This run uses the IHP SG13G2 PDK with a modified .lib file. The gates' delay, capacitance and power values were changed, so the results differ from those of the original IHP SG13G2. The other PDK files (.lef, .gds, wire RC) are unchanged.

## src/rtl/ovl_delta_mc_pkg.sv

```systemverilog
// ----------------------------------------------------------------------------
// ovl_delta_mc_pkg
// Shared types and the delta computation for the multi-channel OVL delta
// checker.
//   delta_mode_e : DELTA_ABS (plain absolute difference) or DELTA_WRAP
//                  (shortest modular distance)
//   chan_state_e : per-channel FSM states, UNREF / ARMED
//   delta_calc() : change magnitude between two samples of up to MAX_W bits
// ----------------------------------------------------------------------------
package ovl_delta_mc_pkg;

  localparam int MAX_W = 32;

  typedef enum logic [0:0] {
    DELTA_ABS  = 1'b0,
    DELTA_WRAP = 1'b1
  } delta_mode_e;

  typedef enum logic [0:0] {
    UNREF = 1'b0,
    ARMED = 1'b1
  } chan_state_e;

  // Inputs are zero-extended samples of 'width' bits (2..MAX_W). The extra
  // top bit of the intermediates lets 2^width be represented for width=32.
  function automatic logic [MAX_W-1:0] delta_calc(
    input logic [MAX_W-1:0] cur,
    input logic [MAX_W-1:0] prev,
    input int               width,
    input delta_mode_e      mode
  );
    logic [MAX_W:0] modulus;
    logic [MAX_W:0] d;
    logic [MAX_W:0] alt;
    logic [MAX_W:0] diff;
    logic [MAX_W-1:0] result;
    modulus = 33'd1 << width;
    d       = ({1'b0, cur} - {1'b0, prev}) & (modulus - 33'd1);
    alt     = modulus - d;
    if (cur >= prev) begin
      diff = {1'b0, cur - prev};
    end else begin
      diff = {1'b0, prev - cur};
    end
    case (mode)
      DELTA_ABS:  result = diff[MAX_W-1:0];
      DELTA_WRAP: result = (d <= alt) ? d[MAX_W-1:0] : alt[MAX_W-1:0];
      default:    result = diff[MAX_W-1:0];
    endcase
    return result;
  endfunction

endpackage

```

## src/rtl/ovl_delta_mc_chan.sv

```systemverilog
// ----------------------------------------------------------------------------
// ovl_delta_mc_chan
// One channel of the delta checker: UNREF/ARMED FSM, reference register,
// delta compare, sticky flag and saturating fire counter.
// Optional feature macro: OVL_DELTA_MC_XCHECK_EN (X/Z detection on samples).
// Ports:
//   i_clk, i_reset       clock, synchronous active-high reset
//   i_enable             check enable for this channel
//   i_clear              synchronous clear of sticky flag and counter
//   i_test_expr          sampled expression (WIDTH bits)
//   o_fire               one-cycle violation pulse
//   o_fire_sticky        violation seen since last clear/reset
//   o_fire_x             one-cycle X/Z pulse (0 when feature not built)
//   o_fire_count         saturating violation count (CNT_W bits)
// ----------------------------------------------------------------------------
module ovl_delta_mc_chan
  import ovl_delta_mc_pkg::*;
#(
  parameter int WIDTH      = 4,
  parameter int MIN        = 1,
  parameter int MAX        = 1,
  parameter int DELTA_MODE = 0,
  parameter int CNT_W      = 8
) (
  input  logic             i_clk,
  input  logic             i_reset,
  input  logic             i_enable,
  input  logic             i_clear,
  input  logic [WIDTH-1:0] i_test_expr,
  output logic             o_fire,
  output logic             o_fire_sticky,
  output logic             o_fire_x,
  output logic [CNT_W-1:0] o_fire_count
);

  localparam delta_mode_e      MODE    = (DELTA_MODE == 1) ? DELTA_WRAP : DELTA_ABS;
  localparam logic [31:0]      MIN_U   = 32'(MIN);
  localparam logic [31:0]      MAX_U   = 32'(MAX);
  localparam logic [CNT_W-1:0] CNT_MAX = {CNT_W{1'b1}};

  chan_state_e      r_state;
  logic [WIDTH-1:0] r_prev;
  logic             r_fire;
  logic             r_sticky;
  logic [CNT_W-1:0] r_count;

  chan_state_e      w_state_nxt;
  logic [WIDTH-1:0] w_prev_nxt;
  logic             w_xbad;
  logic             w_xpulse;
  logic             w_changed;
  logic [31:0]      w_delta;
  logic             w_out_of_range;
  logic             w_viol;

`ifdef OVL_DELTA_MC_XCHECK_EN
  assign w_xbad = $isunknown(i_test_expr);
`else
  assign w_xbad = 1'b0;
`endif

  assign w_changed      = (i_test_expr != r_prev);
  assign w_delta        = delta_calc(32'(i_test_expr), 32'(r_prev), WIDTH, MODE);
  assign w_out_of_range = (w_delta < MIN_U) || (w_delta > MAX_U);
  assign w_viol         = (r_state == ARMED) && i_enable && !w_xbad &&
                          w_changed && w_out_of_range;

  // Next-state, reference update and X pulse decision.
  always_comb begin
    w_state_nxt = r_state;
    w_prev_nxt  = r_prev;
    w_xpulse    = 1'b0;
    case (r_state)
      UNREF: begin
        // An X/Z sample never becomes the reference.
        if (i_enable && !w_xbad) begin
          w_state_nxt = ARMED;
          w_prev_nxt  = i_test_expr;
        end else begin
          w_state_nxt = UNREF;
        end
      end
      ARMED: begin
        if (!i_enable) begin
          // Drop the reference so a re-enable never checks a stale value.
          w_state_nxt = UNREF;
        end else if (w_xbad) begin
          w_xpulse = 1'b1;
        end else if (w_changed) begin
          // Reference follows the data whether or not the step was legal.
          w_prev_nxt = i_test_expr;
        end else begin
          w_prev_nxt = r_prev;
        end
      end
      default: begin
        w_state_nxt = UNREF;
      end
    endcase
  end

  // Channel state, reference, fire pulse, sticky flag and counter.
  always_ff @(posedge i_clk) begin
    if (i_reset) begin
      r_state  <= UNREF;
      r_prev   <= '0;
      r_fire   <= 1'b0;
      r_sticky <= 1'b0;
      r_count  <= '0;
    end else begin
      r_state <= w_state_nxt;
      r_prev  <= w_prev_nxt;
      r_fire  <= w_viol;
      // Clear beats a same-cycle violation; the fire pulse still goes out.
      if (i_clear) begin
        r_sticky <= 1'b0;
        r_count  <= '0;
      end else if (w_viol) begin
        r_sticky <= 1'b1;
        if (r_count != CNT_MAX) begin
          r_count <= r_count + {{(CNT_W-1){1'b0}}, 1'b1};
        end
      end
    end
  end

`ifdef OVL_DELTA_MC_XCHECK_EN
  logic r_fire_x;

  // Registered X/Z pulse.
  always_ff @(posedge i_clk) begin
    if (i_reset) begin
      r_fire_x <= 1'b0;
    end else begin
      r_fire_x <= w_xpulse;
    end
  end

  assign o_fire_x = r_fire_x;
`else
  logic w_xpulse_unused;
  assign w_xpulse_unused = w_xpulse;
  assign o_fire_x        = 1'b0;
`endif

  assign o_fire        = r_fire;
  assign o_fire_sticky = r_sticky;
  assign o_fire_count  = r_count;

endmodule

```

## src/rtl/ovl_delta_mc.sv

```systemverilog
// ----------------------------------------------------------------------------
// ovl_delta_mc
// Multi-channel delta checker. Each of NUM_CH WIDTH-bit test expressions is
// checked independently: a change whose magnitude lies outside [MIN, MAX]
// fires that channel. All outputs are registered.
// Optional feature macro: OVL_DELTA_MC_XCHECK_EN (X/Z detection, o_fire_x).
// Ports:
//   i_clk, i_reset   sampling clock, synchronous active-high reset
//   i_enable         per-channel check enable (NUM_CH)
//   i_clear          clear all sticky flags and counters
//   i_test_expr      channel c at [c*WIDTH +: WIDTH]
//   o_fire           per-channel one-cycle violation pulse
//   o_fire_sticky    per-channel sticky violation flag
//   o_fire_x         per-channel one-cycle X/Z pulse
//   o_fire_count     channel c count at [c*CNT_W +: CNT_W], saturating
// ----------------------------------------------------------------------------
module ovl_delta_mc
  import ovl_delta_mc_pkg::*;
#(
  parameter int NUM_CH     = 4,
  parameter int WIDTH      = 4,
  parameter int MIN        = 1,
  parameter int MAX        = 1,
  parameter int DELTA_MODE = 0,
  parameter int CNT_W      = 8
) (
  input  logic                    i_clk,
  input  logic                    i_reset,
  input  logic [NUM_CH-1:0]       i_enable,
  input  logic                    i_clear,
  input  logic [NUM_CH*WIDTH-1:0] i_test_expr,
  output logic [NUM_CH-1:0]       o_fire,
  output logic [NUM_CH-1:0]       o_fire_sticky,
  output logic [NUM_CH-1:0]       o_fire_x,
  output logic [NUM_CH*CNT_W-1:0] o_fire_count
);

  localparam longint MAX_LEGAL = (64'sd1 <<< WIDTH) - 64'sd1;

  // Elaboration-time parameter sanity.
  if (NUM_CH < 1 || NUM_CH > 32) begin : g_bad_num_ch
    $fatal(1, "ovl_delta_mc: NUM_CH must be 1..32");
  end
  if (WIDTH < 2 || WIDTH > 32) begin : g_bad_width
    $fatal(1, "ovl_delta_mc: WIDTH must be 2..32");
  end
  if (MIN < 0 || MIN > MAX) begin : g_bad_min
    $fatal(1, "ovl_delta_mc: need 0 <= MIN <= MAX");
  end
  if (longint'(MAX) > MAX_LEGAL) begin : g_bad_max
    $fatal(1, "ovl_delta_mc: MAX exceeds 2^WIDTH-1");
  end
  if (DELTA_MODE != 0 && DELTA_MODE != 1) begin : g_bad_mode
    $fatal(1, "ovl_delta_mc: DELTA_MODE must be 0 or 1");
  end
  if (CNT_W < 1) begin : g_bad_cnt_w
    $fatal(1, "ovl_delta_mc: CNT_W must be >= 1");
  end

  for (genvar c = 0; c < NUM_CH; c++) begin : g_ch
    ovl_delta_mc_chan #(
      .WIDTH      (WIDTH),
      .MIN        (MIN),
      .MAX        (MAX),
      .DELTA_MODE (DELTA_MODE),
      .CNT_W      (CNT_W)
    ) u_chan (
      .i_clk         (i_clk),
      .i_reset       (i_reset),
      .i_enable      (i_enable[c]),
      .i_clear       (i_clear),
      .i_test_expr   (i_test_expr[c*WIDTH +: WIDTH]),
      .o_fire        (o_fire[c]),
      .o_fire_sticky (o_fire_sticky[c]),
      .o_fire_x      (o_fire_x[c]),
      .o_fire_count  (o_fire_count[c*CNT_W +: CNT_W])
    );
  end

endmodule

```

## config.mk

```make
export PLATFORM = ihp-sg13g2
export DESIGN_NAME = ovl_delta_mc
export DESIGN_NICKNAME = d
export VERILOG_FILES = /design/src/rtl/ovl_delta_mc_pkg.sv /design/src/rtl/ovl_delta_mc_chan.sv /design/src/rtl/ovl_delta_mc.sv
export SDC_FILE = /design/constraint.sdc
export NUM_CORES = 1
export LEC_CHECK = 0
export ABC_AREA = 0
export BUFFER_PORTS_ARGS = -buffer_cell sg13g2_buf_1
export CAP_MARGIN = 20
export CORE_MARGIN = 20
export CORE_UTILIZATION = 42
export CTS_CLUSTER_SIZE = 5
export DETAILED_ROUTE_END_ITERATION = 8
export GPL_TIMING_DRIVEN = 1
export LIB_FILES = /design/modified/sg13g2_stdcell_typ_1p20V_25C.lib
export PLACE_DENSITY = 0.74
export SYNTH_ARGS = -nofsm -noshare
export SYNTH_HDL_FRONTEND = slang
export SYNTH_SLANG_ARGS = --single-unit
```

## constraint.sdc

```tcl
create_clock -name i_clk -period 2.4 [get_ports i_clk]
set_clock_uncertainty 0.05 [all_clocks]
set_input_delay 0.48 -clock i_clk [delete_from_list [all_inputs] [get_ports i_clk]]
set_output_delay 0.48 -clock i_clk [all_outputs]
set_load 0.01 [all_outputs]
```

## ihp-sg13g2_excerpts/config.mk

```make
# Excerpt of ihp-sg13g2/config.mk
# A value set with ?= is a default, which the design's own settings replace.
export DONT_USE_CELLS += \
sg13g2_lgcp_1 \
sg13g2_sighold \
sg13g2_slgcp_1 \
sg13g2_dfrbp_2
export MIN_ROUTING_LAYER    ?= Metal2
export MAX_ROUTING_LAYER    ?= Metal5
```

## ihp-sg13g2_excerpts/tech.lef

```lef
# Excerpt of ihp-sg13g2/lef/sg13g2_tech.lef
LAYER Metal2
  TYPE ROUTING ;
  DIRECTION VERTICAL ;
  PITCH 0.48 ;
  WIDTH 0.20 ;
END Metal2
LAYER Metal3
  TYPE ROUTING ;
  DIRECTION HORIZONTAL ;
  PITCH 0.42 ;
  WIDTH 0.20 ;
END Metal3
LAYER Metal4
  TYPE ROUTING ;
  DIRECTION VERTICAL ;
  PITCH 0.48 ;
  WIDTH 0.20 ;
END Metal4
LAYER Metal5
  TYPE ROUTING ;
  DIRECTION HORIZONTAL ;
  PITCH 0.42 ;
  WIDTH 0.20 ;
END Metal5
# Excerpt of ihp-sg13g2/lef/sg13g2_stdcell.lef
SITE CoreSite
  CLASS CORE ;
  SIZE 0.48 BY 3.78 ;
END CoreSite
```

## ihp-sg13g2_excerpts/setRC.tcl

```tcl
# Excerpt of ihp-sg13g2/setRC.tcl
# Resistance in kohm and capacitance in pF, per um of wire. Final timing uses extracted values instead.
set_layer_rc -layer Metal2 -resistance 2.53519E-03 -capacitance 1.69121E-04
set_layer_rc -layer Metal3 -resistance 1.54329E-03 -capacitance 1.82832E-04
set_layer_rc -layer Metal4 -resistance 6.31424E-04 -capacitance 1.66454E-04
set_layer_rc -layer Metal5 -resistance 6.84051E-04 -capacitance 8.57431E-05
set_wire_rc -signal -resistance 2.07259E-03 -capacitance 1.73072E-04
set_wire_rc -clock -resistance 2.48603E-03 -capacitance 1.44812E-04
```

## ihp-sg13g2_excerpts/modified/cells.lib

```liberty
/* Modified .lib (not the original IHP SG13G2 values) */
/* Excerpt of the modified library that the flow read. Cells: for some kinds of gate, the type with
   the most instances after synthesis of the first run. It also covers part of the worst setup path
   after layout of the first run. Delay tables are given for some arcs of that path, cut to the rows
   and columns near its slews and loads. Of an arc's conditions, only those that set its delay on
   the path are kept. The other tables are samples, cut to their first index points. Everything else
   is left out. */
/* /design/modified/sg13g2_stdcell_typ_1p20V_25C.lib (modified) */
library (sg13g2_stdcell_typ_1p20V_25C) {
  delay_model : table_lookup;
  capacitive_load_unit (1,pf);
  leakage_power_unit : "1pW";
  time_unit : "1ns";
  voltage_unit : "1V";
  nom_voltage : 1.2;
  power_lut_template (POWER_7x7ds1) {
    variable_1 : input_transition_time;
    variable_2 : total_output_net_capacitance;
  }
  lu_table_template (TIMING_DELAY_7x7ds1) {
    variable_1 : input_net_transition;
    variable_2 : total_output_net_capacitance;
  }
  power_lut_template (passive_POWER_7x1ds1) {
    variable_1 : input_transition_time;
  }
  cell (sg13g2_a21oi_1) {
    area : 9.072;
    cell_leakage_power : 214.072;
    pin (Y) {
      direction : "output";
      function : "!((A1*A2)+B1)";
      timing () {
        related_pin : "B1";
        timing_sense : negative_unate;
        timing_type : combinational;
        when : "(A1 * !A2)";
        cell_fall (TIMING_DELAY_7x7ds1) {
          index_1 ("0.0186, 0.0966, 0.174, 0.3294");
          index_2 ("0.001, 0.0234");
          values ( \
            "0.0207028, 0.0691484", \
            "0.0409651, 0.112086", \
            "0.0517474, 0.144168", \
            "0.0656241, 0.192283" \
          );
        }
      }
      internal_power () {
        related_pin : "B1";
        rise_power (POWER_7x7ds1) {
          index_1 ("0.0186, 0.0966, 0.174");
          index_2 ("0.001, 0.0234");
          values ( \
            "0.00165358, 0.00198351", \
            "0.00160976, 0.00180001", \
            "0.00172331, 0.00174356" \
          );
        }
      }
    }
    pin (A1) {
      direction : "input";
      capacitance : 0.00271253;
    }
    pin (A2) {
      direction : "input";
      capacitance : 0.00274454;
    }
    pin (B1) {
      direction : "input";
      capacitance : 0.00259046;
    }
  }
  cell (sg13g2_and2_1) {
    area : 9.072;
    cell_leakage_power : 161.004;
    pin (X) {
      direction : "output";
      function : "(A*B)";
    }
    pin (A) {
      direction : "input";
      capacitance : 0.00211032;
    }
    pin (B) {
      direction : "input";
      capacitance : 0.00210498;
    }
  }
  cell (sg13g2_and4_1) {
    area : 14.5152;
    pin (X) {
      direction : "output";
      function : "(A*B*C*D)";
      timing () {
        related_pin : "C";
        timing_sense : positive_unate;
        timing_type : combinational;
        cell_rise (TIMING_DELAY_7x7ds1) {
          index_1 ("0.0186, 0.0966, 0.174");
          index_2 ("0.001, 0.0234");
          values ( \
            "0.187234, 0.302071", \
            "0.226299, 0.341535", \
            "0.256074, 0.372894" \
          );
        }
      }
    }
    pin (A) {
      direction : "input";
      capacitance : 0.00196691;
    }
    pin (B) {
      direction : "input";
      capacitance : 0.00207151;
    }
    pin (C) {
      direction : "input";
      capacitance : 0.00206769;
    }
    pin (D) {
      direction : "input";
      capacitance : 0.00207429;
    }
  }
  cell (sg13g2_buf_1) {
    area : 7.2576;
    cell_leakage_power : 173.198;
    pin (X) {
      direction : "output";
      function : "A";
      timing () {
        related_pin : "A";
        timing_sense : positive_unate;
        timing_type : combinational;
        cell_rise (TIMING_DELAY_7x7ds1) {
          index_1 ("0.0186, 0.0966");
          index_2 ("0.001, 0.0234");
          values ( \
            "0.0586471, 0.136072", \
            "0.0979097, 0.176089" \
          );
        }
      }
    }
    pin (A) {
      direction : "input";
      capacitance : 0.00242183;
    }
  }
  cell (sg13g2_dfrbpq_1) {
    area : 48.9888;
    cell_leakage_power : 949.56;
    pin (Q) {
      direction : "output";
      function : "IQ";
      timing () {
        related_pin : "CLK";
        timing_sense : non_unate;
        timing_type : rising_edge;
        cell_rise (TIMING_DELAY_7x7ds1) {
          index_1 ("0.0186, 0.0966");
          index_2 ("0.001, 0.0234");
          values ( \
            "0.15006, 0.212694", \
            "0.186128, 0.249314" \
          );
        }
      }
    }
    pin (CLK) {
      direction : "input";
      capacitance : 0.00254811;
      internal_power () {
        rise_power (passive_POWER_7x1ds1) {
          index_1 ("0.0186, 0.0966, 0.174");
          values ( \
            "0.00695948, 0.00671611, 0.00673275" \
          );
        }
      }
    }
    pin (D) {
      direction : "input";
      capacitance : 0.00130605;
    }
    pin (RESET_B) {
      direction : "input";
      capacitance : 0.00467973;
    }
    ff (IQ,IQN) {
      clear : "RESET_B'";
      clocked_on : "CLK";
      next_state : "D";
    }
  }
  cell (sg13g2_inv_1) {
    area : 5.4432;
    cell_leakage_power : 112.776;
    pin (Y) {
      direction : "output";
      function : "!(A)";
      timing () {
        related_pin : "A";
        timing_sense : negative_unate;
        timing_type : combinational;
        cell_rise (TIMING_DELAY_7x7ds1) {
          index_1 ("0.0186, 0.0966");
          index_2 ("0.001, 0.0234");
          values ( \
            "0.0164518, 0.0679175", \
            "0.0318667, 0.101903" \
          );
        }
      }
    }
    pin (A) {
      direction : "input";
      capacitance : 0.0031542;
    }
  }
  cell (sg13g2_mux2_1) {
    area : 18.144;
    cell_leakage_power : 470.507;
    pin (X) {
      direction : "output";
      function : "(!S*A0)+(S*A1)";
      timing () {
        related_pin : "S";
        timing_sense : negative_unate;
        timing_type : combinational;
        when : "(A0 * !A1)";
        cell_rise (TIMING_DELAY_7x7ds1) {
          index_1 ("0.0186, 0.0966");
          index_2 ("0.001, 0.0234");
          values ( \
            "0.160631, 0.256878", \
            "0.20692, 0.303311" \
          );
        }
      }
    }
    pin (A0) {
      direction : "input";
      capacitance : 0.00216883;
    }
    pin (A1) {
      direction : "input";
      capacitance : 0.00225;
    }
    pin (S) {
      direction : "input";
      capacitance : 0.00393924;
    }
  }
  cell (sg13g2_nand2b_1) {
    area : 9.072;
    cell_leakage_power : 199.358;
    pin (Y) {
      direction : "output";
      function : "!(!A_N*B)";
      internal_power () {
        related_pin : "B";
        rise_power (POWER_7x7ds1) {
          index_1 ("0.0186, 0.0966, 0.174");
          index_2 ("0.001, 0.0234");
          values ( \
            "0.00150744, 0.00162041", \
            "0.00140069, 0.00152309", \
            "0.0014969, 0.00147857" \
          );
        }
      }
    }
    pin (A_N) {
      direction : "input";
      capacitance : 0.00221976;
    }
    pin (B) {
      direction : "input";
      capacitance : 0.00299512;
    }
  }
  cell (sg13g2_nand3_1) {
    area : 9.072;
    pin (Y) {
      direction : "output";
      function : "!(A*B*C)";
      timing () {
        related_pin : "C";
        timing_sense : negative_unate;
        timing_type : combinational;
        cell_fall (TIMING_DELAY_7x7ds1) {
          index_1 ("0.0966, 0.174");
          index_2 ("0.0234, 0.039");
          values ( \
            "0.313268, 0.444067", \
            "0.350256, 0.482779" \
          );
        }
      }
    }
    pin (A) {
      direction : "input";
      capacitance : 0.00285097;
    }
    pin (B) {
      direction : "input";
      capacitance : 0.0029794;
    }
    pin (C) {
      direction : "input";
      capacitance : 0.00294938;
    }
  }
  cell (sg13g2_nor2_1) {
    area : 7.2576;
    cell_leakage_power : 106.142;
    pin (Y) {
      direction : "output";
      function : "!(A+B)";
      timing () {
        related_pin : "A";
        timing_sense : negative_unate;
        timing_type : combinational;
        cell_rise (TIMING_DELAY_7x7ds1) {
          index_1 ("0.0186, 0.0966, 0.174");
          index_2 ("0.001, 0.0234, 0.039");
          values ( \
            "0.0440453, 0.181563, 0.275831", \
            "0.0688911, 0.214242, 0.308827", \
            "0.0823914, 0.242756, 0.338547" \
          );
        }
      }
    }
    pin (A) {
      direction : "input";
      capacitance : 0.00270621;
    }
    pin (B) {
      direction : "input";
      capacitance : 0.00259796;
    }
  }
  cell (sg13g2_o21ai_1) {
    area : 9.072;
    cell_leakage_power : 169.698;
    pin (Y) {
      direction : "output";
      function : "!((A1+A2)*B1)";
      timing () {
        related_pin : "A1";
        timing_sense : negative_unate;
        timing_type : combinational;
        cell_rise (TIMING_DELAY_7x7ds1) {
          index_1 ("0.0186, 0.0966, 0.174");
          index_2 ("0.001, 0.0234, 0.039");
          values ( \
            "0.0561469, 0.187847, 0.278027", \
            "0.0800926, 0.215067, 0.305484", \
            "0.0956626, 0.238363, 0.329111" \
          );
        }
      }
    }
    pin (A1) {
      direction : "input";
      capacitance : 0.00269724;
    }
    pin (A2) {
      direction : "input";
      capacitance : 0.00267248;
    }
    pin (B1) {
      direction : "input";
      capacitance : 0.0025677;
    }
  }
  cell (sg13g2_or3_1) {
    area : 12.7008;
    cell_leakage_power : 157.281;
    pin (X) {
      direction : "output";
      function : "(A+B+C)";
      timing () {
        related_pin : "A";
        timing_sense : positive_unate;
        timing_type : combinational;
        cell_rise (TIMING_DELAY_7x7ds1) {
          index_1 ("0.0186, 0.0966");
          index_2 ("0.001, 0.0234, 0.039");
          values ( \
            "0.0968346, 0.198296, 0.26386", \
            "0.158163, 0.260215, 0.325721" \
          );
        }
      }
    }
    pin (A) {
      direction : "input";
      capacitance : 0.00241263;
    }
    pin (B) {
      direction : "input";
      capacitance : 0.0023507;
    }
    pin (C) {
      direction : "input";
      capacitance : 0.00223486;
    }
  }
  cell (sg13g2_tiehi) {
    area : 7.2576;
    cell_leakage_power : 61.5501;
    pin (L_HI) {
      direction : "output";
      function : "1";
    }
  }
  cell (sg13g2_xnor2_1) {
    area : 14.5152;
    cell_leakage_power : 288.255;
    pin (Y) {
      direction : "output";
      function : "!(A^B)";
      timing () {
        related_pin : "A";
        timing_sense : non_unate;
        timing_type : combinational;
        cell_rise (TIMING_DELAY_7x7ds1) {
          index_1 ("0.0186, 0.0966");
          index_2 ("0.001, 0.0234");
          values ( \
            "0.055484, 0.190143", \
            "0.0835766, 0.222955" \
          );
        }
      }
    }
    pin (A) {
      direction : "input";
      capacitance : 0.00455365;
    }
    pin (B) {
      direction : "input";
      capacitance : 0.00412153;
    }
  }
}
```

(results with the modified .lib)
# [Use of the excerpt's cells after synthesis of the first run]
[synth_cells_by_type] lib_cell="dfrbpq_1" n=60 area_um2=2939.3
[synth_cells_by_type] lib_cell="a21oi_1" n=51 area_um2=462.7
[synth_cells_by_type] lib_cell="nand2b_1" n=41 area_um2=372.0
[synth_cells_by_type] lib_cell="buf_1" n=33 area_um2=239.5
[synth_cells_by_type] lib_cell="nor2_1" n=31 area_um2=225.0
[synth_cells_by_type] lib_cell="and2_1" n=24 area_um2=217.7
[synth_cells_by_type] lib_cell="nand3_1" n=20 area_um2=181.4
[synth_cells_by_type] lib_cell="mux2_1" n=18 area_um2=326.6
[synth_cells_by_type] lib_cell="o21ai_1" n=16 area_um2=145.2
[synth_cells_by_type] lib_cell="inv_1" n=16 area_um2=87.1
[synth_cells_by_type] lib_cell="xnor2_1" n=12 area_um2=174.2
[synth_cells_by_type] lib_cell="and4_1" n=9 area_um2=130.6
[synth_cells_by_type] lib_cell="or3_1" n=6 area_um2=76.2
[synth_cells_by_type] lib_cell="tiehi" n=1 area_um2=7.3
[synth_cells_by_type] lib_cell="other types (18)" n=123 area_um2=1235.5
[synth_cells_by_type] lib_cell="total" n=461 area_um2=6820.2

# [Worst setup path after layout of the first run, arc by arc]
# Extracted parasitics: loads include the wires, and delays are computed at the effective capacitance, not at the whole load.
[layout_path_start] kind="flip-flop to flip-flop" launch_clk_at_ns=0.4038
[layout_arcs] lib_cell="dfrbpq_1" arc="CLK -> Q" edge_in_out="rise -> rise" wire_delay_in_ns=0.0000 input_slew_ns=0.0397 load_cap_pF=0.0195 cell_delay_ns=0.2115 t_out_ns=0.6154
[layout_arcs] lib_cell="and4_1" arc="C -> X" edge_in_out="rise -> rise" wire_delay_in_ns=0.0002 input_slew_ns=0.0833 load_cap_pF=0.0130 cell_delay_ns=0.2810 t_out_ns=0.8966
[layout_arcs] lib_cell="and3_1" arc="C -> X" edge_in_out="rise -> rise" wire_delay_in_ns=0.0001 input_slew_ns=0.1042 load_cap_pF=0.0174 cell_delay_ns=0.2617 t_out_ns=1.1584
[layout_arcs] lib_cell="nand3_1" arc="C -> Y" edge_in_out="rise -> fall" wire_delay_in_ns=0.0002 input_slew_ns=0.1191 load_cap_pF=0.0254 cell_delay_ns=0.3410 t_out_ns=1.4997
[layout_arcs] lib_cell="nand4_1" arc="D -> Y" edge_in_out="fall -> rise" wire_delay_in_ns=0.0001 input_slew_ns=0.3172 load_cap_pF=0.0048 cell_delay_ns=0.1864 t_out_ns=1.6861
[layout_arcs] lib_cell="a21oi_1" arc="B1 -> Y" edge_in_out="rise -> fall" wire_delay_in_ns=0.0000 input_slew_ns=0.1368 load_cap_pF=0.0054 cell_delay_ns=0.0625 t_out_ns=1.7487
[layout_arcs] lib_cell="mux2_1" arc="S -> X" edge_in_out="fall -> rise" wire_delay_in_ns=0.0000 input_slew_ns=0.0705 load_cap_pF=0.0016 cell_delay_ns=0.1939 t_out_ns=1.9427
[layout_capture] arrival_time_ns=1.9427 t_required_ns=2.6396 slack_ns=0.6970

(results with the modified .lib)
==> results of run 1 <==
-- sequential cells by signal, indices dropped and copies added (netlist names) --
register	cells
g_ch.u_chan.r_state	4
g_ch.u_chan.o_fire	4
g_ch.u_chan.r_prev	16
g_ch.u_chan.o_fire_sticky	4
g_ch.u_chan.o_fire_count	32
-- stage by stage --
stage                     instance area, µm²  cells  total power (W)  worst slack [ns]
final                                   8000    588          0.00168             0.697
after global routing                    8000    588          0.00177             0.560
after CTS                               8000    588          0.00170             0.717
after detailed placement                7570    567          0.00102             0.360
after global placement                  7570    567          0.00102             0.458
after floorplan                         7270    523         0.000983             0.756
-- cells in the final DEF (no fill, tap or decap), types with 9 or more instances in the layout --
master | synthesis | layout
inv_1 | 16 | 16
tiehi | 1 | 60
a21oi_1 | 51 | 51
xnor2_1 | 12 | 12
buf_8 | 0 | 16
and2_1 | 24 | 24
nand3_1 | 20 | 20
buf_1 | 33 | 84
nor2_1 | 31 | 31
nand2b_1 | 41 | 41
o21ai_1 | 16 | 16
nand4_1 | 17 | 17
mux2_1 | 18 | 18
nor2b_1 | 23 | 23
dfrbpq_1 | 60 | 60
nand2_1 | 32 | 32
and4_1 | 9 | 9
-- layer usage --
layer	track usage	wire, µm	up-vias
Metal5	0	0	-
Metal4	0	287	0
Metal3	0.0932	5310	78
Metal2	0.161	6700	1440
Metal1	-	-	1809
-- final cells by class --
cell class,instances,share of cell area
Multi-Input combinational cell,342,0.433
Clock buffer,21,0.0535
Timing Repair Buffer,85,0.0773
Tie cell,64,0.0581
Sequential cell,60,0.367
Inverter,16,0.0109
-- kinds of logic after synthesis --
family	Yosys count	share of synthesized area
buffers and inverters	57	0.0593
AO/OA/AOI/OAI	83	0.120
XOR/XNOR	12	0.0255
other	2	0.00213
flip-flops	60	0.431
AND/OR/NAND/NOR	229	0.314
multiplexers	18	0.0479
-- critical path: stages (launching register included) --
cell	delay (ns)
dfrbpq_1	0.21
and4_1	0.28
and3_1	0.26
nand3_1	0.34
nand4_1	0.19
a21oi_1	0.06
mux2_1	0.19
-- report_power, final --
group	internal [W]	total, W	switching (W)
Clock	0.000376	0.000669	0.000292
Sequential	0.000866	0.000880	0.0000136
Combinational	0.0000433	0.000134	0.0000905
-- worst max path at each step --
| stage | cells past startpoint | slack (ns) | to | startpoint |
|---|---|---|---|---|
| 4_1_cts | 6 | 0.72 | g_ch[2].u_chan.o_fire_count[3] | g_ch[2].u_chan.o_fire_count[2] |
| 3_5_place_dp | 8 | 0.36 | g_ch[0].u_chan.o_fire_count[4] | i_test_expr[3] |
| 6_report | 6 | 0.70 | g_ch[2].u_chan.o_fire_count[5] | g_ch[2].u_chan.o_fire_count[2] |
| 3_3_place_gp | 8 | 0.46 | g_ch[0].u_chan.o_fire_count[4] | i_test_expr[3] |
| 5_1_grt | 6 | 0.56 | g_ch[2].u_chan.o_fire_count[3] | g_ch[2].u_chan.o_fire_count[2] |
| 2_1_floorplan | 7 | 0.76 | g_ch[0].u_chan.o_fire_count[3] | i_test_expr[3] |
==> results.py, run 1 <==
metrics = {
    "detailed_routing": {
        "viasPerCell": 5.66,
        "antenna_left": 0,
        "drcViolationCount": 0,
        "routedWlPerCell_um": 20.9,
        "dr.pass1.iters": 4,
        "drt_wl_total_mm": 12.3,
        "vias": 3327,
        "drtIter0Drc": 145,
    },
    "floorplanning": {
        "placeableCoreArea_um2": 15900,
        "tap_cells": 0,
        "die_w_um": 167,
        "initial_core_util": 0.430,
        "core.rowCount": 33,
        "dieHeight_um": 167,
        "pin_count": 67,
        "die_area_um2": 28000,
    },
    "global_routing": {
        "antenna_found_initial": 0,
        "overflow": 0,
        "grt_max_degree": 17,
        "grt_pass1_vias": 3363,
        "grtUsageTotal": 0.0615,
        "grt_pass1_wl_mm": 20.4,
    },
    "flow_run": {
        "cap_violations": 0,
    },
    "timing": {
        "slew_violations": 0,
        "finalCritPeriodShare": 0.710,
        "worstMarginPinSlew_ns": 0.424,
        "rsz0062_at_grt": "no",
        "hold_ws_ns": 0.219,
        "slew_headroom": 0.831,
        "tns_ns": 0,
        "drv_fanout": 1,
        "layout_min_cycle_time_ns": 1.70,
        "hold_viol": 0,
        "setup_violations": 0,
        "fmax_mhz": 587,
    },
    "worst_hold_path": {
        "min-delay-start": "g_ch[0].u_chan.o_fire_sticky",
        "hold_depth": 2,
        "min_path_type": "flip-flop to flip-flop",
        "min_to": "g_ch[0].u_chan.o_fire_sticky",
    },
    "worst_setup_path": {
        "crit_path_max_fanout": 6,
        "rr_worst_depth": 6,
        "crit_arrival_ns": 1.94,
        "critPathLaunchType": "flip-flop",
        "r2r-start": "g_ch[2].u_chan.o_fire_count[2]",
        "required_ns": 2.64,
        "rr_endpoint": "g_ch[2].u_chan.o_fire_count[5]",
        "critical_path_class": "flip-flop to flip-flop",
        "r2r_slack_ns": 0.70,
        "critPathCaptureType": "flip-flop",
    },
    "final_layout": {
        "layout-drive-gt1-share": 0.0442,
        "antennaDiodeCount": 0,
        "multi_input_area_um2": 3460,
        "seqCellArea_um2": 2940,
        "final_core_util": 0.504,
        "fillers": 938,
        "syn2layout_area_growth_pct": 17.3,
        "final_nets": 609,
    },
    "cts": {
        "cts_tree": "done",
        "htree_levels": 4,
        "ctsHoldBuffers": 0,
        "clk_latency_ns": 0.40,
        "clock_path_buffers": 2,
        "cts_setup_buffers": 0,
        "cts.repair.resized": 0,
        "root_buffer": "buf_4",
        "cts.sinks": 60,
        "clkSlewWorstSetupHoldPaths_ns": 0.04,
        "cts_buffers": 17,
    },
    "yosys": {
        "synth.most_common_cell": "dfrbpq_1",
        "netlist_area_um2": 6820,
        "synth_ff_type": "dfrbpq_1",
        "avgSynthCellArea_um2": 14.8,
        "yosysWarnings": 1,
        "synth-seq-cells": 60,
        "ys_top_cells_by_count": "60 x dfrbpq_1, 51 x a21oi_1, 41 x nand2b_1",
        "synth_cells": 461,
        "synth-seq-area-share": 0.431,
        "synthTopCellsByArea": "dfrbpq_1 43%, a21oi_1 6.8%, nand2b_1 5.5%",
        "yosysUniqueCellTypes": 32,
        "synth_largest_area_cell": "dfrbpq_1",
        "synth_top_area_frac": 0.431,
    },
    "status": {
        "violations": "fanout limit",
        "status": "finished, violations left",
    },
    "pwr": {
        "p_leak_nw": 606,
        "powerDensity_nw_per_um2": 210,
        "ir_drop_mv": 4.50,
    },
    "place": {
        "hpwlAfterDp_mm": 9.71,
        "port_buffers": 62,
        "place_congestion": 0.504,
    },
}
(Power assumes the default switching activity.)
==> run 2, diff against run 1 <==
--- a/config.mk
+++ b/config.mk
@@ -5,7 +5,7 @@
 export SDC_FILE = /design/constraint.sdc
 export NUM_CORES = 1
 export LEC_CHECK = 0
-export ABC_AREA = 0
+export ABC_AREA = 1
 export BUFFER_PORTS_ARGS = -buffer_cell sg13g2_buf_1
 export CAP_MARGIN = 20
 export CORE_MARGIN = 20
==> constraint.sdc (replaced) <==
create_clock -name i_clk -period 1.6 [get_ports i_clk]
set_clock_uncertainty 0.05 [all_clocks]
set_input_delay 0.32 -clock i_clk [delete_from_list [all_inputs] [get_ports i_clk]]
set_output_delay 0.32 -clock i_clk [all_outputs]
set_load 0.01 [all_outputs]
(results with the modified .lib)
==> run 2 against run 1 <==
  * The run still ends with fanout limit unresolved
  * Power grew 49%
  * Sequential share of layout area grew 1.4 points
  * Worst hold slack lost 0.19 ns
  * Maximum frequency rose by 16%
  * Non-clock buffer count fell by 7
  * Worst setup slack got worse by 0.56 ns
  * Combinational power is 43% higher
  * Sequential power increased by 50%
  * Critical path depth grew 4
  * Die area fell by 3.9%
  * Synthesized area is 5.1% lower
  * Synthesized cell count increased by 8.5%
  * Critical path type unchanged
  * Largest power group unchanged
==> results.py, run 2 <==
metrics = {
    "timing": {
        "tns_ns": 0,
        "drv_fanout": 1,
        "setup_violations": 0,
        "slew_violations": 0,
        "worstMarginPinSlew_ns": 0.290,
        "layout_min_cycle_time_ns": 1.47,
        "fmax_mhz": 682,
        "finalCritPeriodShare": 0.917,
        "rsz0062_at_grt": "no",
        "finalWorstSetupSlack_ns": 0.134,
        "slew_headroom": 0.884,
        "hold_viol": 0,
    },
    "cts": {
        "clkSlewWorstSetupHoldPaths_ns": 0.04,
        "clk_latency_ns": 0.41,
        "cts_buffers": 17,
        "root_buffer": "buf_4",
        "clock_path_buffers": 2,
        "cts_tree": "done",
        "cts.sinks": 60,
        "ctsHoldBuffers": 0,
        "htree_levels": 4,
    },
    "worst_setup_path": {
        "required_ns": 1.84,
        "critical_path_class": "flip-flop to flip-flop",
        "worstPathCellList": "nand2_2 > nor3_2 > inv_1 > nor2b_1 > nand2_2 > nor2_2 > buf_1 > nor3_1 > inv_1 > a21oi_1",
        "crit_arrival_ns": 1.71,
        "critPathCaptureType": "flip-flop",
        "crit_path_max_fanout": 8,
        "critPathMaxStageDelay_ns": 0.23,
        "critPathLaunchType": "flip-flop",
        "slowest_stage": "dfrbpq_1",
    },
    "detailed_routing": {
        "wl_metal4_um": 244,
        "dr.pass1.iters": 4,
        "metal2_length_mm": 6.74,
        "viasPerCell": 5.15,
        "drtIter0Drc": 91,
        "drcViolationCount": 0,
        "top_layer_used": "Metal4",
        "routedWlPerCell_um": 18.5,
        "drt_wl_total_mm": 11.8,
        "vias": 3268,
        "antenna_left": 0,
        "wl_metal3_mm": 4.78,
    },
    "yosys": {
        "avgSynthCellArea_um2": 13.0,
        "synthSimpleGateAreaFrac": 0.194,
        "synthXorXnorAreaFrac": 0.0314,
        "netlist_area_um2": 6480,
        "synthTopCellsByArea": "dfrbpq_1 45%, o21ai_1 10%, nor2_1 10%",
        "synth_largest_area_cell": "dfrbpq_1",
        "synth-seq-cells": 60,
        "yosysUniqueCellTypes": 23,
        "muxShareOfSynthArea": 0,
        "synth.most_common_cell": "inv_1",
        "synth_top_area_frac": 0.454,
        "synth_compound_area_frac": 0.194,
        "synth_comb_area_leader": "simple AND/OR/NAND/NOR gates",
        "synth_cells": 500,
        "synth-seq-area-share": 0.454,
        "synth_ff_type": "dfrbpq_1",
        "ys_top_cells_by_count": "103 x inv_1, 89 x nor2_1, 73 x o21ai_1",
        "yosysWarnings": 1,
    },
    "worst_hold_path": {
        "min_path_type": "input port to flip-flop",
    },
    "floorplanning": {
        "core.rowCount": 32,
        "die_w_um": 164,
        "placeableCoreArea_um2": 15000,
        "dieHeight_um": 164,
        "initial_core_util": 0.432,
        "pin_count": 67,
        "die_area_um2": 27000,
        "tap_cells": 0,
    },
    "place": {
        "port_buffers": 62,
        "dp.cells": 614,
        "post-place-ws_ns": 0.0446,
        "hpwlAfterDp_mm": 9.47,
        "place_congestion": 0.511,
    },
    "final_layout": {
        "fillers": 917,
        "final_common_cell": "inv_1",
        "antennaDiodeCount": 0,
        "layout.cells.non_filler": 635,
        "final_core_util": 0.514,
        "seqCellArea_um2": 2940,
        "layout-drive-gt1-share": 0.0661,
        "final_nets": 656,
        "largest_register_ffs": 32,
        "multi_input_area_um2": 2730,
        "syn2layout_area_growth_pct": 18.9,
        "final_cell_mix": "103 x inv_1, 89 x nor2_1, 76 x buf_1, 73 x o21ai_1, 64 x a21oi_1",
    },
    "global_routing": {
        "grt_max_degree": 17,
        "grt_pass1_wl_mm": 19.0,
        "grt_pass1_vias": 3142,
        "grtUsageTotal": 0.0623,
        "overflow": 0,
        "antenna_found_initial": 0,
    },
    "status": {
        "status": "finished, violations left",
        "violations": "fanout limit",
    },
    "pwr": {
        "clock_power_share": 0.397,
        "ir_drop_mv": 3.85,
        "combPwrFrac": 0.077,
        "p_leak_nw": 556,
        "powerDensity_nw_per_um2": 326,
        "p_sw_w": 0.000594,
        "p_seq_frac": 0.527,
        "p_int_w": 0.00191,
        "total_power_w": 0.00251,
        "swShare": 0.237,
    },
    "flow_run": {
        "cap_violations": 0,
    },
}
==> run 2: cell families after synthesis <==
| logic type | after synthesis |
|---|---|
| and+or+nand+nor | 156 |
| DFF | 60 |
| buffers and inverters | 130 |
| xor gates and xnor gates | 14 |
| other | 2 |
| AOI/OAI and AO/OA | 138 |
==> run 2: worst paths after layout <==
check / start / end / slack [ns] / depth (start not counted)
setup / recovery: g_ch[0].u_chan.o_fire_count[0] / g_ch[0].u_chan.o_fire_count[3] / 0.13 / 10
hold / removal: i_enable[2] / g_ch[2].u_chan.r_state / 0.02 / 3
setup reg to reg: g_ch[0].u_chan.o_fire_count[0] / g_ch[0].u_chan.o_fire_count[3] / 0.13 / 10
hold reg to reg: g_ch[1].u_chan.o_fire_sticky / g_ch[1].u_chan.o_fire_sticky / 0.23 / 2
==> run 2: area by class of cell <==
type                            instances  area share
Sequential cell                        60       0.382
Clock buffer                           21      0.0556
Multi-Input combinational cell        308       0.354
Inverter                              104      0.0738
Timing Repair Buffer                   78      0.0740
Tie cell                               64      0.0603
==> run 2: metal layers <==
layer / vias up / track usage
Metal5: - / 0
Metal4: 0 / 0.000684
Metal1: 1812 / -
Metal2: 1385 / 0.169
Metal3: 71 / 0.0893
==> run 2: worst max-delay path, delay by kind of cell, from the launching register on <==
family / cells / cell delay [ns]
buf+inv: 3 / 0.28
simple gates: 6 / 0.74
flops: 1 / 0.23
compound gates: 1 / 0.05
==> run 2: power by group through the flow <==
stage	clock network (W)	logic (W)	registers (W)
finish	0.000994	0.000192	0.00132
global route	0.00109	0.000227	0.00132
CTS	0.00102	0.000189	0.00132
detailed placement	0	0.000188	0.00134
global placement	0	0.000178	0.00134
floorplan	0	0.000134	0.00133
==> run 2: what timing repair did <==
item / 4_1_cts / 5_1_grt
setup endpoints to repair: 0 / 4
gates resized for setup: 0 / 2
setup buffers: 0 / 0
==> run 2: stage by stage <==
step           cell area [µm²]  hold WS, ns
6_report                  7700       0.0249
5_1_grt                   7700       0.0110
4_1_cts                   7690       0.0183
3_5_place_dp              7260        0.217
3_3_place_gp              7260        0.213
2_1_floorplan             6930        0.203
==> run 3, diff against run 2 <==
--- a/config.mk
+++ b/config.mk
@@ -5,8 +5,7 @@
 export SDC_FILE = /design/constraint.sdc
 export NUM_CORES = 1
 export LEC_CHECK = 0
-export ABC_AREA = 1
-export BUFFER_PORTS_ARGS = -buffer_cell sg13g2_buf_1
+export BUFFER_PORTS_ARGS = -buffer_cell sg13g2_buf_2
 export CAP_MARGIN = 20
 export CORE_MARGIN = 20
 export CORE_UTILIZATION = 42
(results with the modified .lib)
==> run 3 against run 2 <==
  * The run still ends with fanout limit unresolved
  * Combinational power rose by 17%
  * First-iteration DRC count grew 65%
  * Core utilization is 2.2 points higher
  * Clock power about the same
==> results.py, run 3 (synthesized netlist as in run 1, its figures left out) <==
metrics = {
    "status": {
        "status": "finished, violations left",
        "violations": "fanout limit",
    },
    "detailed_routing": {
        "drcViolationCount": 0,
        "antenna_left": 0,
        "drt_wl_total_mm": 12.7,
        "dr.pass1.iters": 4,
        "drtIter0Drc": 150,
        "vias": 3535,
        "routedWlPerCell_um": 20.0,
        "viasPerCell": 5.56,
    },
    "timing": {
        "fmax_mhz": 657,
        "finalWorstSetupSlack_ns": 0.0779,
        "slew_violations": 0,
        "layout_min_cycle_time_ns": 1.52,
        "slew_headroom": 0.907,
        "finalCritPeriodShare": 0.951,
        "worstMarginPinSlew_ns": 0.233,
        "setup_violations": 0,
        "hold_viol": 0,
        "drv_fanout": 1,
        "hold_ws_ns": 0.0545,
        "rsz0062_at_grt": "yes",
    },
    "worst_setup_path": {
        "rr_worst_depth": 8,
        "rr_endpoint": "g_ch[0].u_chan.o_fire_count[4]",
        "critPathCaptureType": "flip-flop",
        "worstPathCellList": "nand2b_2 > or2_1 > a221oi_1 > a221oi_1 > buf_2 > buf_1 > nor3_1 > mux2_1",
        "r2r_slack_ns": 0.08,
        "required_ns": 1.84,
        "endpoint": "g_ch[0].u_chan.o_fire_count[4]",
        "critPathLaunch": "g_ch[0].u_chan.r_prev[1]",
        "critPathLaunchType": "flip-flop",
        "crit_path_max_fanout": 5,
        "crit_top_cell": "a221oi_1",
        "slowest_stage": "mux2_1",
        "critical_path_class": "flip-flop to flip-flop",
        "critPathMaxStageDelay_ns": 0.26,
        "crit_arrival_ns": 1.76,
        "r2r-start": "g_ch[0].u_chan.r_prev[1]",
    },
    "floorplanning": {
        "tap_cells": 0,
        "pin_count": 67,
        "die_area_um2": 28000,
        "core.rowCount": 33,
        "placeableCoreArea_um2": 15900,
        "die_w_um": 167,
        "initial_core_util": 0.430,
        "dieHeight_um": 167,
    },
    "cts": {
        "root_buffer": "buf_4",
        "clock_path_buffers": 2,
        "cts_tree": "done",
        "htree_levels": 4,
        "cts.sinks": 60,
        "clkSlewWorstSetupHoldPaths_ns": 0.04,
        "clk_latency_ns": 0.41,
        "cts_buffers": 17,
    },
    "final_layout": {
        "fillers": 919,
        "layout-drive-gt1-share": 0.159,
        "final_core_util": 0.536,
        "final_cell_mix": "74 x buf_2, 62 x buf_1, 60 x tiehi, 59 x dfrbpq_1, 51 x a21oi_1",
        "antennaDiodeCount": 0,
        "syn2layout_area_growth_pct": 24.6,
        "final_common_cell": "buf_2",
        "largest_register_ffs": 32,
        "final_nets": 657,
    },
    "worst_hold_path": {
        "min_path_type": "input port to flip-flop",
    },
    "pwr": {
        "p_leak_nw": 589,
        "clock_power_share": 0.396,
        "combPwrFrac": 0.088,
        "ir_drop_mv": 5.79,
        "powerDensity_nw_per_um2": 301,
        "swShare": 0.238,
        "p_seq_frac": 0.516,
        "p_sw_w": 0.000609,
        "p_int_w": 0.00195,
    },
    "global_routing": {
        "antenna_found_initial": 0,
        "grt_pass1_wl_mm": 20.8,
        "grt_pass1_vias": 3586,
        "overflow": 0,
        "grtUsageTotal": 0.0628,
        "grt_max_degree": 17,
    },
    "place": {
        "port_buffers": 62,
        "place_congestion": 0.507,
        "hpwlAfterDp_mm": 9.99,
        "post-place-ws_ns": -0.123,
    },
    "flow_run": {
        "cap_violations": 0,
    },
}
-- run 3: worst max-delay path, delay by kind of cell, from the launching register on --
kind / cells / cell delay (ns)
and+or+nand+nor: 3 / 0.48
AOI/OAI and AO/OA: 2 / 0.20
DFF: 1 / 0.20
buffers and inverters: 2 / 0.22
muxes: 1 / 0.26
-- run 3: worst min-delay path by stage --
stage               slack [ns]                            to                         start  cells after the start
detailed placement        0.21  g_ch[2].u_chan.o_fire_sticky  g_ch[2].u_chan.o_fire_sticky                      2
CTS                      0.009         g_ch[2].u_chan.o_fire                       i_reset                      2
finish                    0.05        g_ch[0].u_chan.r_state                   i_enable[0]                      2
global route              0.03        g_ch[0].u_chan.r_state                   i_enable[0]                      2
global placement          0.21  g_ch[2].u_chan.o_fire_sticky  g_ch[2].u_chan.o_fire_sticky                      2
floorplan                 0.20  g_ch[0].u_chan.o_fire_sticky  g_ch[0].u_chan.o_fire_sticky                      2
-- run 3: power by group through the flow --
| stage | sequential (W) | combinational (W) | clock [W] |
|---|---|---|---|
| after floorplan | 0.00133 | 0.000146 | 0 |
| after global placement | 0.00133 | 0.000210 | 0 |
| after detailed placement | 0.00133 | 0.000217 | 0 |
| after CTS | 0.00132 | 0.000218 | 0.00104 |
| after global routing | 0.00132 | 0.000259 | 0.00110 |
| final | 0.00132 | 0.000224 | 0.00101 |
-- run 3: repair_timing --
action / in CTS / in global routing
hold buffers: 0 / 1
setup buffers: 0 / 6
pin swaps: 0 / 6
endpoints found under the hold margin: 0 / 2
resized for setup: 1 / 7
endpoints found under the setup margin: 1 / 32
-- run 3: final cells by class --
type	instances	area (µm²)	area share
Sequential cell	60	2940	0.346
Inverter	16	87.1	0.0102
Multi-Input combinational cell	342	3480	0.409
Tie cell	64	464	0.0547
Timing Repair Buffer	133	1100	0.130
Clock buffer	21	428	0.0504
-- run 3: per-layer routing --
| metal | routed length (µm) | vias up | GRT usage | part of all wire |
|---|---|---|---|---|
| Metal3 | 5550 | 87 | 0.0975 | 0.44 |
| Metal1 | - | 1901 | - | - |
| Metal2 | 6810 | 1547 | 0.161 | 0.53 |
| Metal4 | 368 | 0 | 0.000649 | 0.029 |
| Metal5 | 0 | - | 0 | 0 |
-- run 3: stage by stage --
step | instance area (µm²) | power (W) | std cells | setup TNS, ns
after floorplan | 7270 | 0.00147 | 523 | 0
after global placement | 7990 | 0.00154 | 608 | -0.148
after detailed placement | 7990 | 0.00155 | 608 | -1.90
after CTS | 8420 | 0.00258 | 629 | 0
after global routing | 8500 | 0.00268 | 636 | -0.0149
final | 8500 | 0.00256 | 636 | 0
